### config.mk
export PLATFORM = asap7
export DESIGN_NAME = serial_cmp_ctrl
export DESIGN_NICKNAME = d
export VERILOG_FILES = /design/src/rtl/serial_cmp_pkg.sv /design/src/rtl/shreg32.sv /design/src/rtl/serial_cmp_ctrl.sv
export SDC_FILE = /design/constraint.sdc
export NUM_CORES = 1
export LEC_CHECK = 0
export BUFFER_PORTS_ARGS = -buffer_cell BUFx3_ASAP7_75t_R
export CORE_MARGIN = 2
export CORE_UTILIZATION = 53
export CORNER = BC
export DETAILED_ROUTE_END_ITERATION = 7
export GPL_TIMING_DRIVEN = 0
export PLACE_DENSITY = 0.78
export SLEW_MARGIN = 20
export SYNTH_ARGS = -nofsm -noshare
export SYNTH_HDL_FRONTEND = slang
export SYNTH_SLANG_ARGS = --single-unit
### constraint.sdc
# times in ps, capacitances in fF
create_clock -name clk -period 145 [get_ports clk]
set_input_delay 29 -clock clk [delete_from_list [all_inputs] [get_ports clk]]
set_output_delay 29 -clock clk [all_outputs]
set_load 10 [all_outputs]
### src/rtl/serial_cmp_pkg.sv
// Shared types and sizes for the bit-serial magnitude comparator.
// Holds the FSM state enum, running-result enum and per-bit step rule.
package serial_cmp_pkg;

    localparam int WIDTH = 32;
    localparam int CNT_W = 5;

    typedef enum logic [1:0] {
        IDLE,
        LOAD,
        SHIFT,
        DONE
    } state_t;

    typedef enum logic [1:0] {
        RES_EQ,
        RES_GT,
        RES_LT
    } res_t;

    // One LSB-first step: a differing pair overrides the running result.
    // With msb_sgn set the pair is a sign bit, so the sense is inverted.
    function automatic res_t bit_step(
        input res_t cur,
        input logic a,
        input logic b,
        input logic msb_sgn
    );
        res_t r;
        r = cur;
        if (a != b) begin
            if (a ^ msb_sgn)
                r = RES_GT;
            else
                r = RES_LT;
        end
        return r;
    endfunction

endpackage

### src/rtl/shreg32.sv
// Parallel-load, LSB-out shift register; load has priority over shift.
// Ports: clk, rst (async low), load, shift, d[WIDTH-1:0] -> q_lsb.
import serial_cmp_pkg::*;

module shreg32 (
    input  logic             clk,
    input  logic             rst,
    input  logic             load,
    input  logic             shift,
    input  logic [WIDTH-1:0] d,
    output logic             q_lsb
);

    logic [WIDTH-1:0] r;

    always_ff @(posedge clk or negedge rst) begin
        if (!rst)
            r <= '0;
        else if (load)
            r <= d;
        else if (shift)
            r <= {1'b0, r[WIDTH-1:1]};
    end

    assign q_lsb = r[0];

endmodule

### src/rtl/serial_cmp_ctrl.sv
// Bit-serial 32-bit comparator: IDLE->LOAD->SHIFT(32)->DONE, LSB first.
// Ports: clk, rst (async low), start, A, B -> busy, done, gt, eq, lt.
// Define SERIAL_CMP_SIGNED_EN for two's-complement comparison.
import serial_cmp_pkg::*;

module serial_cmp_ctrl (
    input  logic             clk,
    input  logic             rst,
    input  logic             start,
    input  logic [WIDTH-1:0] A,
    input  logic [WIDTH-1:0] B,
    output logic             busy,
    output logic             done,
    output logic             gt,
    output logic             eq,
    output logic             lt
);

    localparam logic [CNT_W-1:0] LAST = CNT_W'(WIDTH - 1);

    state_t           state;
    state_t           state_nxt;
    logic [CNT_W-1:0] cnt;
    res_t             res;
    res_t             res_step;
    logic             ld;
    logic             sh;
    logic             a_bit;
    logic             b_bit;
    logic             sgn_bit;

    shreg32 u_sra (
        .clk   (clk),
        .rst   (rst),
        .load  (ld),
        .shift (sh),
        .d     (A),
        .q_lsb (a_bit)
    );

    shreg32 u_srb (
        .clk   (clk),
        .rst   (rst),
        .load  (ld),
        .shift (sh),
        .d     (B),
        .q_lsb (b_bit)
    );

`ifdef SERIAL_CMP_SIGNED_EN
    assign sgn_bit = (cnt == LAST);
`else
    assign sgn_bit = 1'b0;
`endif

    assign res_step = bit_step(res, a_bit, b_bit, sgn_bit);

    always_comb begin
        state_nxt = state;
        ld        = 1'b0;
        sh        = 1'b0;
        unique case (state)
            IDLE: begin
                if (start)
                    state_nxt = LOAD;
            end
            LOAD: begin
                ld        = 1'b1;
                state_nxt = SHIFT;
            end
            SHIFT: begin
                sh = 1'b1;
                if (cnt == LAST)
                    state_nxt = DONE;
            end
            DONE: begin
                state_nxt = IDLE;
            end
        endcase
    end

    // Result flags are loaded from the final step so they are
    // already valid in the cycle that done is high.
    always_ff @(posedge clk or negedge rst) begin
        if (!rst) begin
            state <= IDLE;
            cnt   <= '0;
            res   <= RES_EQ;
            gt    <= 1'b0;
            eq    <= 1'b0;
            lt    <= 1'b0;
        end else begin
            state <= state_nxt;
            if (state == LOAD) begin
                cnt <= '0;
                res <= RES_EQ;
            end else if (state == SHIFT) begin
                cnt <= cnt + 1'b1;
                res <= res_step;
                if (cnt == LAST) begin
                    gt <= (res_step == RES_GT);
                    eq <= (res_step == RES_EQ);
                    lt <= (res_step == RES_LT);
                end
            end
        end
    end

    assign busy = (state == LOAD) || (state == SHIFT);
    assign done = (state == DONE);

endmodule

Word level (Yosys, flattened, before mapping)
Cells that the tools add are included.
- bits in registers: 76
- input port bits: 67
- output and inout port bits: 5
- logic and storage cells: 41
- add/subtract/negate cells: 1
- equality and inequality tests: 9
- mux-type cells: 15
- bitwise operators: 1
- reduce and logical (&&, ||, !) cells: 7
- operators with widths (cell ; number):
    two-way mux 32 bit ; 4
    two-way mux 2 bit ; 6
    two-way mux 5 bit ; 2
    case mux 2 bit (4 select lines) ; 1
    equality test 2 bit, second input constant ; 3
    adder 5 x 1 -> 5 bit, second input constant ; 1
    equality test 5 bit, second input constant ; 1
    equality test 2 x 1 -> 1 bit, second input constant ; 2
    zero test 2 bit ; 2
    nonzero test 2 bit ; 2
    AND reduction 3 bit ; 1
    two-way mux 1 bit ; 2
    inequality test 2 x 1 -> 1 bit, second input constant ; 1
    inequality test 2 bit, second input constant ; 1
    AND reduction 2 bit ; 1
    logical OR 1 bit ; 1
    inequality test 1 bit ; 1
    NOT 1 bit ; 1

Depth between registers and ports, before layout
Gate-level depths: netlist of run 1.
- depth after elaboration: 4
- mapped depth: 6
- gate-level depth less buffers: 3

Modules after synthesis
A second synthesis of run 1 with hierarchy kept.
- cells, all modules: 430
- area, all modules: 62.213 um^2
- modules (own cells, without submodules) (module ; instances ; cells each ; area an instance (um^2) ; sequential area each (um^2)):
    shreg32 ; 2 ; 173 ; 24.990 ; 12.131
    serial_cmp_ctrl ; 1 ; 84 ; 12.233 ; 4.549

Least setup slack after synthesis of run 1
Ideal clock, no wire load.
- path type: register -> register
- start point: register state[1]
- end point: register u_sra.r[28]
- setup time: 14.8 ps
- data arrival time: 146.5 ps
- required time: 130.2 ps
- setup slack: -16.3 ps
- cell stages (with the launch flop): 5
- buffers on the path: 2
- period minus slack after synthesis: 161.3 ps
- path through: DFFASRHQNx1 BUFx6f BUFx3 XOR2x2 OA211x2
- longest elaborated chain between the ends: 3
- elaborated cells on any way between the ends: 6
- those cells by class: eq/ne: 2; mux: 3; reduce/logical: 1
- RTL lines (item ; RTL line ; text):
    start, declared ; serial_cmp_ctrl.sv:21 ; state_t state;
    start signal, assigned ; serial_cmp_ctrl.sv:93 ; state <= state_nxt;
    equality test 2 x 1 -> 1 bit / equality test 2 bit (equally long branches) ; serial_cmp_ctrl.sv:62 ; unique case (state)
    two-way mux 1 bit ; serial_cmp_ctrl.sv:62 ;
    two-way mux 32 bit / nonzero test 2 bit (equally long branches) ; - ;
    end signal, assigned ; shreg32.sv:22 ; r <= {1'b0, r[WIDTH-1:1]};
    end, declared ; shreg32.sv:14 ; logic [WIDTH-1:0] r;
Several ways; a longest one is shown, not always the timed one.
A chain may end at the register's enable or synchronous reset.

Worst setup path after layout of run 1
- start point: register state[0]
- end point: output busy
- longest elaborated chain between the ends: 2
- elaborated cells on any way between the ends: 3
- those cells by class: eq/ne: 2; reduce/logical: 1
- RTL lines (item ; RTL line ; text):
    equality test 2 x 1 -> 1 bit / equality test 2 bit (equally long branches) ; serial_cmp_ctrl.sv:109 ; assign busy = (state == LOAD) || (state == SHIFT);
    logical OR 1 bit * ; serial_cmp_ctrl.sv:109 ;
    end, declared ; serial_cmp_ctrl.sv:12 ; output logic busy,
Mark *: on every way between the ends. The rest lies on a longest branch, timed or not.

==> results of run 1 <==
final timing paths:
path,to,slack [ps]
worst max-delay path,busy,-53
worst min-delay path,state[0]$_DFFE_PN0P_,3
worst max register to register,u_srb.r[27]$_DFFE_PN0P_,-44
worst min register to register,res[0]$_DFFE_PN0P_,45
max in group asynchronous,u_sra.r[18]$_DFFE_PN0P_,89
min in group asynchronous,u_srb.r[21]$_DFFE_PN0P_,6
sequential cells by signal, indices dropped and copies added, names as in the netlist:
signal,cells
u_srb.r,32
gt,1
lt,1
cnt,5
state,2
u_sra.r,32
eq,1
res,2
Yosys cell counts, drive strengths merged:
master      n
AO221       1
NAND2       7
INV        71
MAJ         2
OA31        3
BUF        42
AO31        3
OR2         4
OR3        65
AND3        3
OA21       62
AO32        2
DFFASRHQN  76
OAI21       5
OR5         2
XOR2        3
OA211       6
TIEHI       1
NOR3        1
AO21       68
NOR2       68
OAI22       1
AND2       60
kinds of logic after synthesis:
logic type               after synthesis  share of synthesized area
AND/OR/NAND/NOR                      210                      0.263
AO/OA/AOI/OAI                        151                      0.218
buffers and inverters                113                      0.101
flip-flops                            76                      0.407
XOR/XNOR                               3                    0.00679
adder cells (fa/ha/maj)                2                    0.00371
other                                  1                   0.000618
through the flow:
step	instances	setup slack, ps
6_report	827	-52.7
3_5_place_dp	786	-24.3
4_1_cts	824	-51.9
2_1_floorplan	631	-9.30
3_3_place_gp	786	-24.0
5_1_grt	827	-58.0
cell usage in the layout, fill, tap and decap left out:
cell          n
BUFx3        83
DFFASRHQNx1  76
TIEHIx1      76
AO21x1       68
INVx1        66
OR3x1        65
OA21x2       62
AND2x2       60
NOR2x2       53
BUFx12f      24
BUFx6f       16
NOR2x1       15
BUFx2        13
BUFx4         9
NAND2x1       6
OA211x2       6
BUFx12        6
OAI21x1       5
OR2x2         4
INVx2         3
XOR2x2        3
OA31x2        3
AO31x2        3
AND3x1        3
BUFx4f        2
AO32x1        2
MAJx2         2
OR5x1         2
INVx3         1
INVx8         1
OAI22x1       1
NOR3x2        1
AO221x1       1
NAND2x2       1
BUFx8         1
critical path: stages (launching register included):
cell and delay [ps]:
DFFASRHQNx1 46, BUFx3 24, XOR2x2 32, BUFx6f 17
layout make-up:
type,instances,area (sq um),share of cell area
multi-input combinational,366,38.0,0.398
sequential,76,28.8,0.302
timing repair buffer,96,11.0,0.115
buffer,42,6.11,0.0640
tie,76,3.32,0.0348
inverter,71,3.28,0.0344
clock buffer,16,2.49,0.0261
tap,84,2.45,0.0257
what timing repair did:
item	in CTS	in global routing
pin swaps	25	11
setup endpoints to repair	80	80
cloned	12	0
gates resized for setup	142	9
setup buffers	10	5
routing by layer:
layer	up-vias	wire length, microns	GRT usage
M1	2091	-	-
M2	2993	590	0.183
M3	330	794	0.161
M4	53	151	0.0213
M5	0	64	0.0292
M6	0	0	0
M7	-	0	0
power breakdown:
part           internal, mW  switching (mW)
Clock                 0.456           0.280
Combinational          2.50            1.90
Sequential             1.39           0.421
Total                  4.35            2.61
==> results.ini, run 1 <==
[outcome]
status = complete, but fails checks
violations = setup timing

[synth]
netlist_instances = 556
synth_cell_types = 29
synth_area_leader_cell = DFFASRHQNx1
netlist_area_sq_um = 70.8
syn_area_per_cell_sq_um = 0.127
synth_top_area_share = 0.407
synth-seq-cells = 76
synth_seq_area_share = 0.407
yosys_warnings = 1
synth_top_cells_by_area = DFFASRHQNx1 41%, OA21x2 8.9%, AO21x1 8.4%

[detailed_routing]
drc = 0
wl_microns = 1600
vias = 5467
ant_nets = 0
wl_per_cell_microns = 1.93
dr.pass1.iters = 4
drt_iter0_markers = 145
routed_via_density = 6.61

[timing]
tns_ps = -2794
setup_viol = 80
max_slew_margin = 0.375
max_freq_mhz = 5060
finalHoldViolations = 0
layout_min_cycle_time_ps = 198
finalCritPeriodShare = 1.36
finClkSkew_ps = 3.19
finalMaxSlewViolations = 0
setup_ws_ps = -52.7
hold-worst-slack_ps = 3.47
worst_pin_slew_ps = 200
rsz0062_at_grt = yes

[floorplanning]
die-area_sq_um = 242
ios = 72
fp.dieW_microns = 15.6
start_util = 0.543
std_cell_rows = 42
die_h_microns = 15.6
core-area_sq_um = 130

[worst_hold_path]
hold_class = in -> reg
min_from = start
whs_path_depth = 4

[finish]
layout-drive-gt1-share = 0.480
fin_area_sq_um = 95.4
syn_to_final_growth_pct = 34.7
antenna_cells = 0
fin_util = 0.731
nets = 805
fillerInstances = 632

[setup_path]
crit_arrival_ps = 169
r2r_cells = 8
crit_type = reg -> out
critPathLaunchType = flip-flop
r2r-start = state[1]$_DFFE_PN0P_
cp-end-kind = primary output
path_max_fanout = 10
critPathLaunch = state[0]$_DFFE_PN0P_
required_ps = 116

[placement]
io_buffers = 71
placed_area_sq_um = 83.2
gp_congestion = 0.557
dp_hpwl_microns = 1050

[global_route]
grt_pass1_vias = 5235
grt_max_degree = 77
grt-ovfl-total = 0
grt_use_total = 0.0810
grt_pass1_wl_microns = 2590

[cts]
cts_hold_buffers = 0
cts_tree = done
cts.sinks = 76
cts_buffers = 9
clkLatencyLatePin_ps = 48
cts-htree-levels = 3
clockRootBuffer = BUFx4
clock_path_buffers = 2
path_clk_slew_ps = 17

[power_and_ir_drop]
finalPower_mw = 6.95
p_leak_nw = 54.1
p_per_area_nw_per_um2 = 72900
ir_drop_mv = 20.3

[job]
cap_violations = 0

(Power assumes the default switching activity.)
==> run 2: changes to the inputs <==
--- a/config.mk
+++ b/config.mk
@@ -7,7 +7,7 @@
 export LEC_CHECK = 0
 export BUFFER_PORTS_ARGS = -buffer_cell BUFx3_ASAP7_75t_R
 export CORE_MARGIN = 2
-export CORE_UTILIZATION = 53
+export CORE_UTILIZATION = 55
 export CORNER = BC
 export DETAILED_ROUTE_END_ITERATION = 7
 export GPL_TIMING_DRIVEN = 0
==> constraint.sdc (replaced) <==
# times in ps, capacitances in fF
create_clock -name clk -period 245 [get_ports clk]
set_input_delay 49 -clock clk [delete_from_list [all_inputs] [get_ports clk]]
set_output_delay 49 -clock clk [all_outputs]
set_load 10 [all_outputs]
==> results.ini, run 2 (synthesis gave the netlist of run 1 again) <==
[outcome]
status = complete, no violations

[global_route]
grt_pass1_vias = 5008
use_m3 = 0.150
grt_pass1_wl_microns = 2370
grt_util_m2 = 0.172
grt-ovfl-total = 0
grt_max_degree = 77
grt-busiest-layer = M2
globalRoutem4Util = 0.0225
grt_use_total = 0.0768

[timing]
setup_viol = 0
finalHoldViolations = 0
worst_pin_slew_ps = 218
max_slew_margin = 0.320
hold-worst-slack_ps = 14.4
setup_ws_ps = 10.4
rsz0062_at_grt = no
max_freq_mhz = 4260
tns_ps = 0
finalCritPeriodShare = 0.957
finalMaxSlewViolations = 0
finClkSkew_ps = 2.61
layout_min_cycle_time_ps = 235

[cts]
cts_buffers = 9
cts_setup_buffers = 0
cts_hold_buffers = 0
cts-htree-levels = 3
clockRootBuffer = BUFx4
clock_path_buffers = 2
clkLatencyLatePin_ps = 47
cts_tree = done
cts.sinks = 76
path_clk_slew_ps = 17

[setup_path]
crit_buf_inv = 3
crit_type = reg -> out
path_max_fanout = 10
path_cells = BUFx6f, BUFx4f, XOR2x2, BUFx6f
crit_top_cell = BUFx6f
required_ps = 196
cp-end-kind = primary output
critPathMaxStageDelay_ps = 43
crit_arrival_ps = 186
critPathTopFamily = buffers and inverters
critPathLaunchType = flip-flop
crit_path_top_delay_cell = DFFASRHQNx1

[finish]
antenna_cells = 0
instances_no_fill = 797
layout_common_cells = 76 x DFFASRHQNx1, 76 x TIEHIx1, 75 x BUFx3
nets = 779
fin_area_sq_um = 84.6
reg_top3 = u_sra.r x32, u_srb.r x32, cnt x5
layout-drive-gt1-share = 0.380
syn_to_final_growth_pct = 19.4

[floorplanning]
core-area_sq_um = 125
start_util = 0.567
die_h_microns = 15.3
ios = 72
fp.dieW_microns = 15.3
std_cell_rows = 41
die-area_sq_um = 236

[placement]
dp.cells = 784
placed_area_sq_um = 82.7
gp_congestion = 0.555
dp_hpwl_microns = 1070
io_buffers = 71
dp_slack_ps = 54.2

[power_and_ir_drop]
ir_drop_mv = 19.0
p_per_area_nw_per_um2 = 39800
p_leak_nw = 43.9

[detailed_routing]
routed_via_density = 6.60
drt_iter0_markers = 144
ant_nets = 0
dr.pass1.iters = 4
wl_per_cell_microns = 1.82
wl_microns = 1450
vias = 5257
drc = 0

[job]
cap_violations = 0

[worst_hold_path]
hold_class = in -> async

[run 2: changes by cell type in the layout (fill, tap and decap cells not counted), sizes merged]
cell	delta
BUF	-28
[run 2: layout make-up]
| type | count | area [sq um] |
|---|---|---|
| plain buffers | 41 | 3.94 |
| clock buffers | 14 | 1.87 |
| fillers | 715 | 40.4 |
| inverters | 71 | 3.15 |
| multi-input cells | 366 | 34.8 |
| flip-flops and latches | 76 | 28.8 |
| well taps | 82 | 2.39 |
| tie cells | 76 | 3.32 |
| repair buffers | 71 | 6.27 |
[run 2: path summary, 6_finish.rpt]
path                                          end  slack (ps)                  from  depth (start not counted)
hold / removal             u_srb.r[6]$_DFFE_PN0P_          14                   rst                          1
setup reg to reg           u_sra.r[8]$_DFFE_PN0P_          68  state[1]$_DFFE_PN0P_                          5
max in group asynchronous  u_sra.r[5]$_DFFE_PN0P_         171                   rst                          1
hold reg to reg                res[0]$_DFFE_PN0P_          44    res[0]$_DFFE_PN0P_                          1
setup / recovery                             busy          10  state[1]$_DFFE_PN0P_                          4
min in group clk             state[0]$_DFFE_PN0P_          23                 start                          4
[run 2: metrics by stage]
| stage | power (mW) | utilization |
|---|---|---|
| floorplan | 2.79 | - |
| CTS | 3.37 | 0.677 |
| detailed placement | 3.02 | 0.662 |
| global route | 3.48 | 0.677 |
| global placement | 2.99 | 0.662 |
| finish | 3.37 | 0.677 |
[run 2: repair_timing]
| action | 4_1_cts | 5_1_grt |
|---|---|---|
| resized for setup | 0 | 3 |
| hold endpoints to repair | 0 | 0 |
| setup endpoints to repair | 0 | 2 |
[run 2: power by group]
group          internal (mW)  switching, mW  total, mW
sequential             0.826          0.179       1.01
clock                  0.193          0.154      0.347
combinational           1.06          0.948       2.01
total                   2.08           1.28       3.37
[run 2: metal layers]
| metal | wire, microns | up-vias | share of wire |
|---|---|---|---|
| M1 | - | 2037 | - |
| M2 | 541 | 2851 | 0.37 |
| M3 | 694 | 319 | 0.48 |
| M4 | 147 | 50 | 0.10 |
| M5 | 69 | 0 | 0.048 |
| M6 | 0 | 0 | 0 |
| M7 | 0 | - | 0 |
==> run 3: changes to the inputs <==
--- a/config.mk
+++ b/config.mk
@@ -5,13 +5,14 @@
 export SDC_FILE = /design/constraint.sdc
 export NUM_CORES = 1
 export LEC_CHECK = 0
+export ABC_AREA = 1
 export BUFFER_PORTS_ARGS = -buffer_cell BUFx3_ASAP7_75t_R
 export CORE_MARGIN = 2
 export CORE_UTILIZATION = 55
 export CORNER = BC
 export DETAILED_ROUTE_END_ITERATION = 7
 export GPL_TIMING_DRIVEN = 0
-export PLACE_DENSITY = 0.78
+export PLACE_DENSITY = 0.79
 export SLEW_MARGIN = 20
 export SYNTH_ARGS = -nofsm -noshare
 export SYNTH_HDL_FRONTEND = slang
==> results.ini, run 3 <==
[finish]
layout-drive-gt1-share = 0.247
reg_top3 = u_sra.r x32, u_srb.r x32, cnt x5
fin_area_sq_um = 71.7
antenna_cells = 0
nets = 569
syn_to_final_growth_pct = 23.1
layout_common_cells = 76 x DFFASRHQNx1, 76 x TIEHIx1, 72 x BUFx3

[detailed_routing]
vias = 3669
m4_length_microns = 95
dr.pass1.iters = 4
m3_length_microns = 496
wl_per_cell_microns = 1.81
wl_microns = 1050
drc = 0
drt_iter0_markers = 111
ant_nets = 0
m2_length_microns = 391
routed_via_density = 6.33

[timing]
max_freq_mhz = 4230
finalCritPeriodShare = 0.965
tns_ps = 0
rsz0062_at_grt = no
setup_ws_ps = 8.47
finalMaxSlewViolations = 0
layout_min_cycle_time_ps = 237
finalHoldViolations = 0
setup_viol = 0
worst_pin_slew_ps = 193
hold-worst-slack_ps = 8.82
max_slew_margin = 0.397
finClkSkew_ps = 4.49

[cts]
cts.sinks = 76
cts_hold_buffers = 0
clockRootBuffer = BUFx2
clock_path_buffers = 2
path_clk_slew_ps = 27
cts-htree-levels = 3
cts_tree = done
cts_buffers = 9
clkLatencyLatePin_ps = 47

[worst_hold_path]
min_from = A[29]
hold_class = in -> reg

[synth]
netlist_instances = 343
synth_top_area_share = 0.495
synth_async_sr_flop_share = 1.00
ys_top_cells_by_count = 76 x DFFASRHQNx1, 70 x INVx1, 70 x OAI21x1
synth-compound-area-share = 0.310
synth_cell_types = 24
synth_xor_area_frac = 0.0110
syn_area_per_cell_sq_um = 0.170
synth-seq-cells = 76
synth_ff_type = DFFASRHQNx1
synthAdderAreaFrac = 0.00676
synth_top_cells_by_area = DFFASRHQNx1 49%, AOI22x1 15%, OAI21x1 14%
synth_comb_area_leader = compound AO/OA/AOI/OAI gates
yosys_warnings = 1
synth_area_leader_cell = DFFASRHQNx1
synth_seq_area_share = 0.495
netlist_area_sq_um = 58.2
synth-simple-area-share = 0.0393
synth.most_common_cell = DFFASRHQNx1

[floorplanning]
die_h_microns = 14.3
std_cell_rows = 37
die-area_sq_um = 204
ios = 72
start_util = 0.571
core-area_sq_um = 102
fp.dieW_microns = 14.3

[job]
cap_violations = 0

[power_and_ir_drop]
p_switching_mw = 1.21
combinationalPowerShare = 0.574
ir_drop_mv = 11.7
p_per_area_nw_per_um2 = 39100
finalPower_mw = 2.80
power_frac_clock = 0.108
p_leak_nw = 33.5
seqPwrFrac = 0.318
p_int_mw = 1.59
switching_share = 0.434

[setup_path]
critPathLaunch = state[0]$_DFFE_PN0P_
crit_arrival_ps = 188
path_max_fanout = 10
cp-end-kind = primary output
r2r-start = state[0]$_DFFE_PN0P_
crit_type = reg -> out
critPathLaunchType = flip-flop
required_ps = 196

[global_route]
grt-ovfl-total = 0
grt_util_m2 = 0.145
grt_pass1_wl_microns = 1740
grt_pass1_vias = 3489
use_m3 = 0.113
globalRoutem4Util = 0.0263
grt-busiest-layer = M2
grt_max_degree = 77
grt_use_total = 0.0643

[placement]
placed_area_sq_um = 69.9
dp_hpwl_microns = 799
gp_congestion = 0.540
io_buffers = 71
dp_slack_ps = 35.8

[outcome]
status = complete, no violations

==> run 3: cell types whose count changed in the layout (fill, tap and decap cells not counted), sizes merged, moves of 4 or more <==
cell	change
BUF	-16
OA211	-6
OR3	-64
AND2	-58
OR2	-4
OAI21	+65
NAND2	+5
NOR2	-60
AOI22	+59
OA21	-61
AO21	-64
==> run 3: worst max-delay path, cell delays in order (launching register included) <==
cell and delay [ps]:
DFFASRHQNx1 46, BUFx6f 19, XOR2x2 27, BUFx6f 13
BUFx12f 14, BUFx4f 19
==> run 3: final cells by class <==
type | instances | area [sq um]
sequential | 76 | 28.8
timing repair buffer | 73 | 6.42
inverter | 73 | 3.28
tap | 74 | 2.16
buffer | 22 | 4.72
tie | 76 | 3.32
fill | 529 | 30.3
multi-input combinational | 171 | 21.3
clock buffer | 15 | 1.62
==> run 3: cells by family (layout without fill, tap and decap cells) <==
family | after synthesis | in the layout
AOI/OAI and AO/OA | 140 | 140
buffers and inverters | 95 | 183
DFF | 76 | 76
and+or+nand+nor | 24 | 24
xor gates and xnor gates | 4 | 4
adders and majority gates | 3 | 3
other | 1 | 76
==> run 3: path summary, 6_finish.rpt <==
kind	slack [ps]	endpoint	cells after the start
setup / recovery	8	busy	5
hold / removal	9	u_sra.r[29]$_DFFE_PN0P_	3
setup reg to reg	70	u_sra.r[21]$_DFFE_PN0P_	6
hold reg to reg	38	u_srb.r[14]$_DFFE_PN0P_	1
max in group asynchronous	169	state[0]$_DFFE_PN0P_	1
min in group asynchronous	28	u_srb.r[16]$_DFFE_PN0P_	1
==> run 3: power by group through the flow <==
stage	Combinational, mW	Sequential (mW)	Clock [mW]
2_1_floorplan	1.41	0.895	0
3_3_place_gp	1.57	0.907	0
3_5_place_dp	1.59	0.913	0
4_1_cts	1.62	0.891	0.306
5_1_grt	1.68	0.903	0.322
6_report	1.61	0.890	0.303
==> run 3: through the flow <==
step / util / std cells
2_1_floorplan: - / 418
3_3_place_gp: 0.685 / 563
3_5_place_dp: 0.685 / 563
4_1_cts: 0.703 / 580
5_1_grt: 0.703 / 580
6_report: 0.703 / 580
==> run 3: routing by layer <==
layer  up-vias  part of all wire
M1        1386                 -
M2        2041              0.37
M3         185              0.47
M4          55             0.091
M5           2             0.061
M6           0                 0
M7           -                 0
==> run 3: repair_timing <==
item / in CTS / in global routing
resized for setup: 1 / 0
setup buffers: 2 / 0
setup endpoints to repair: 1 / 0
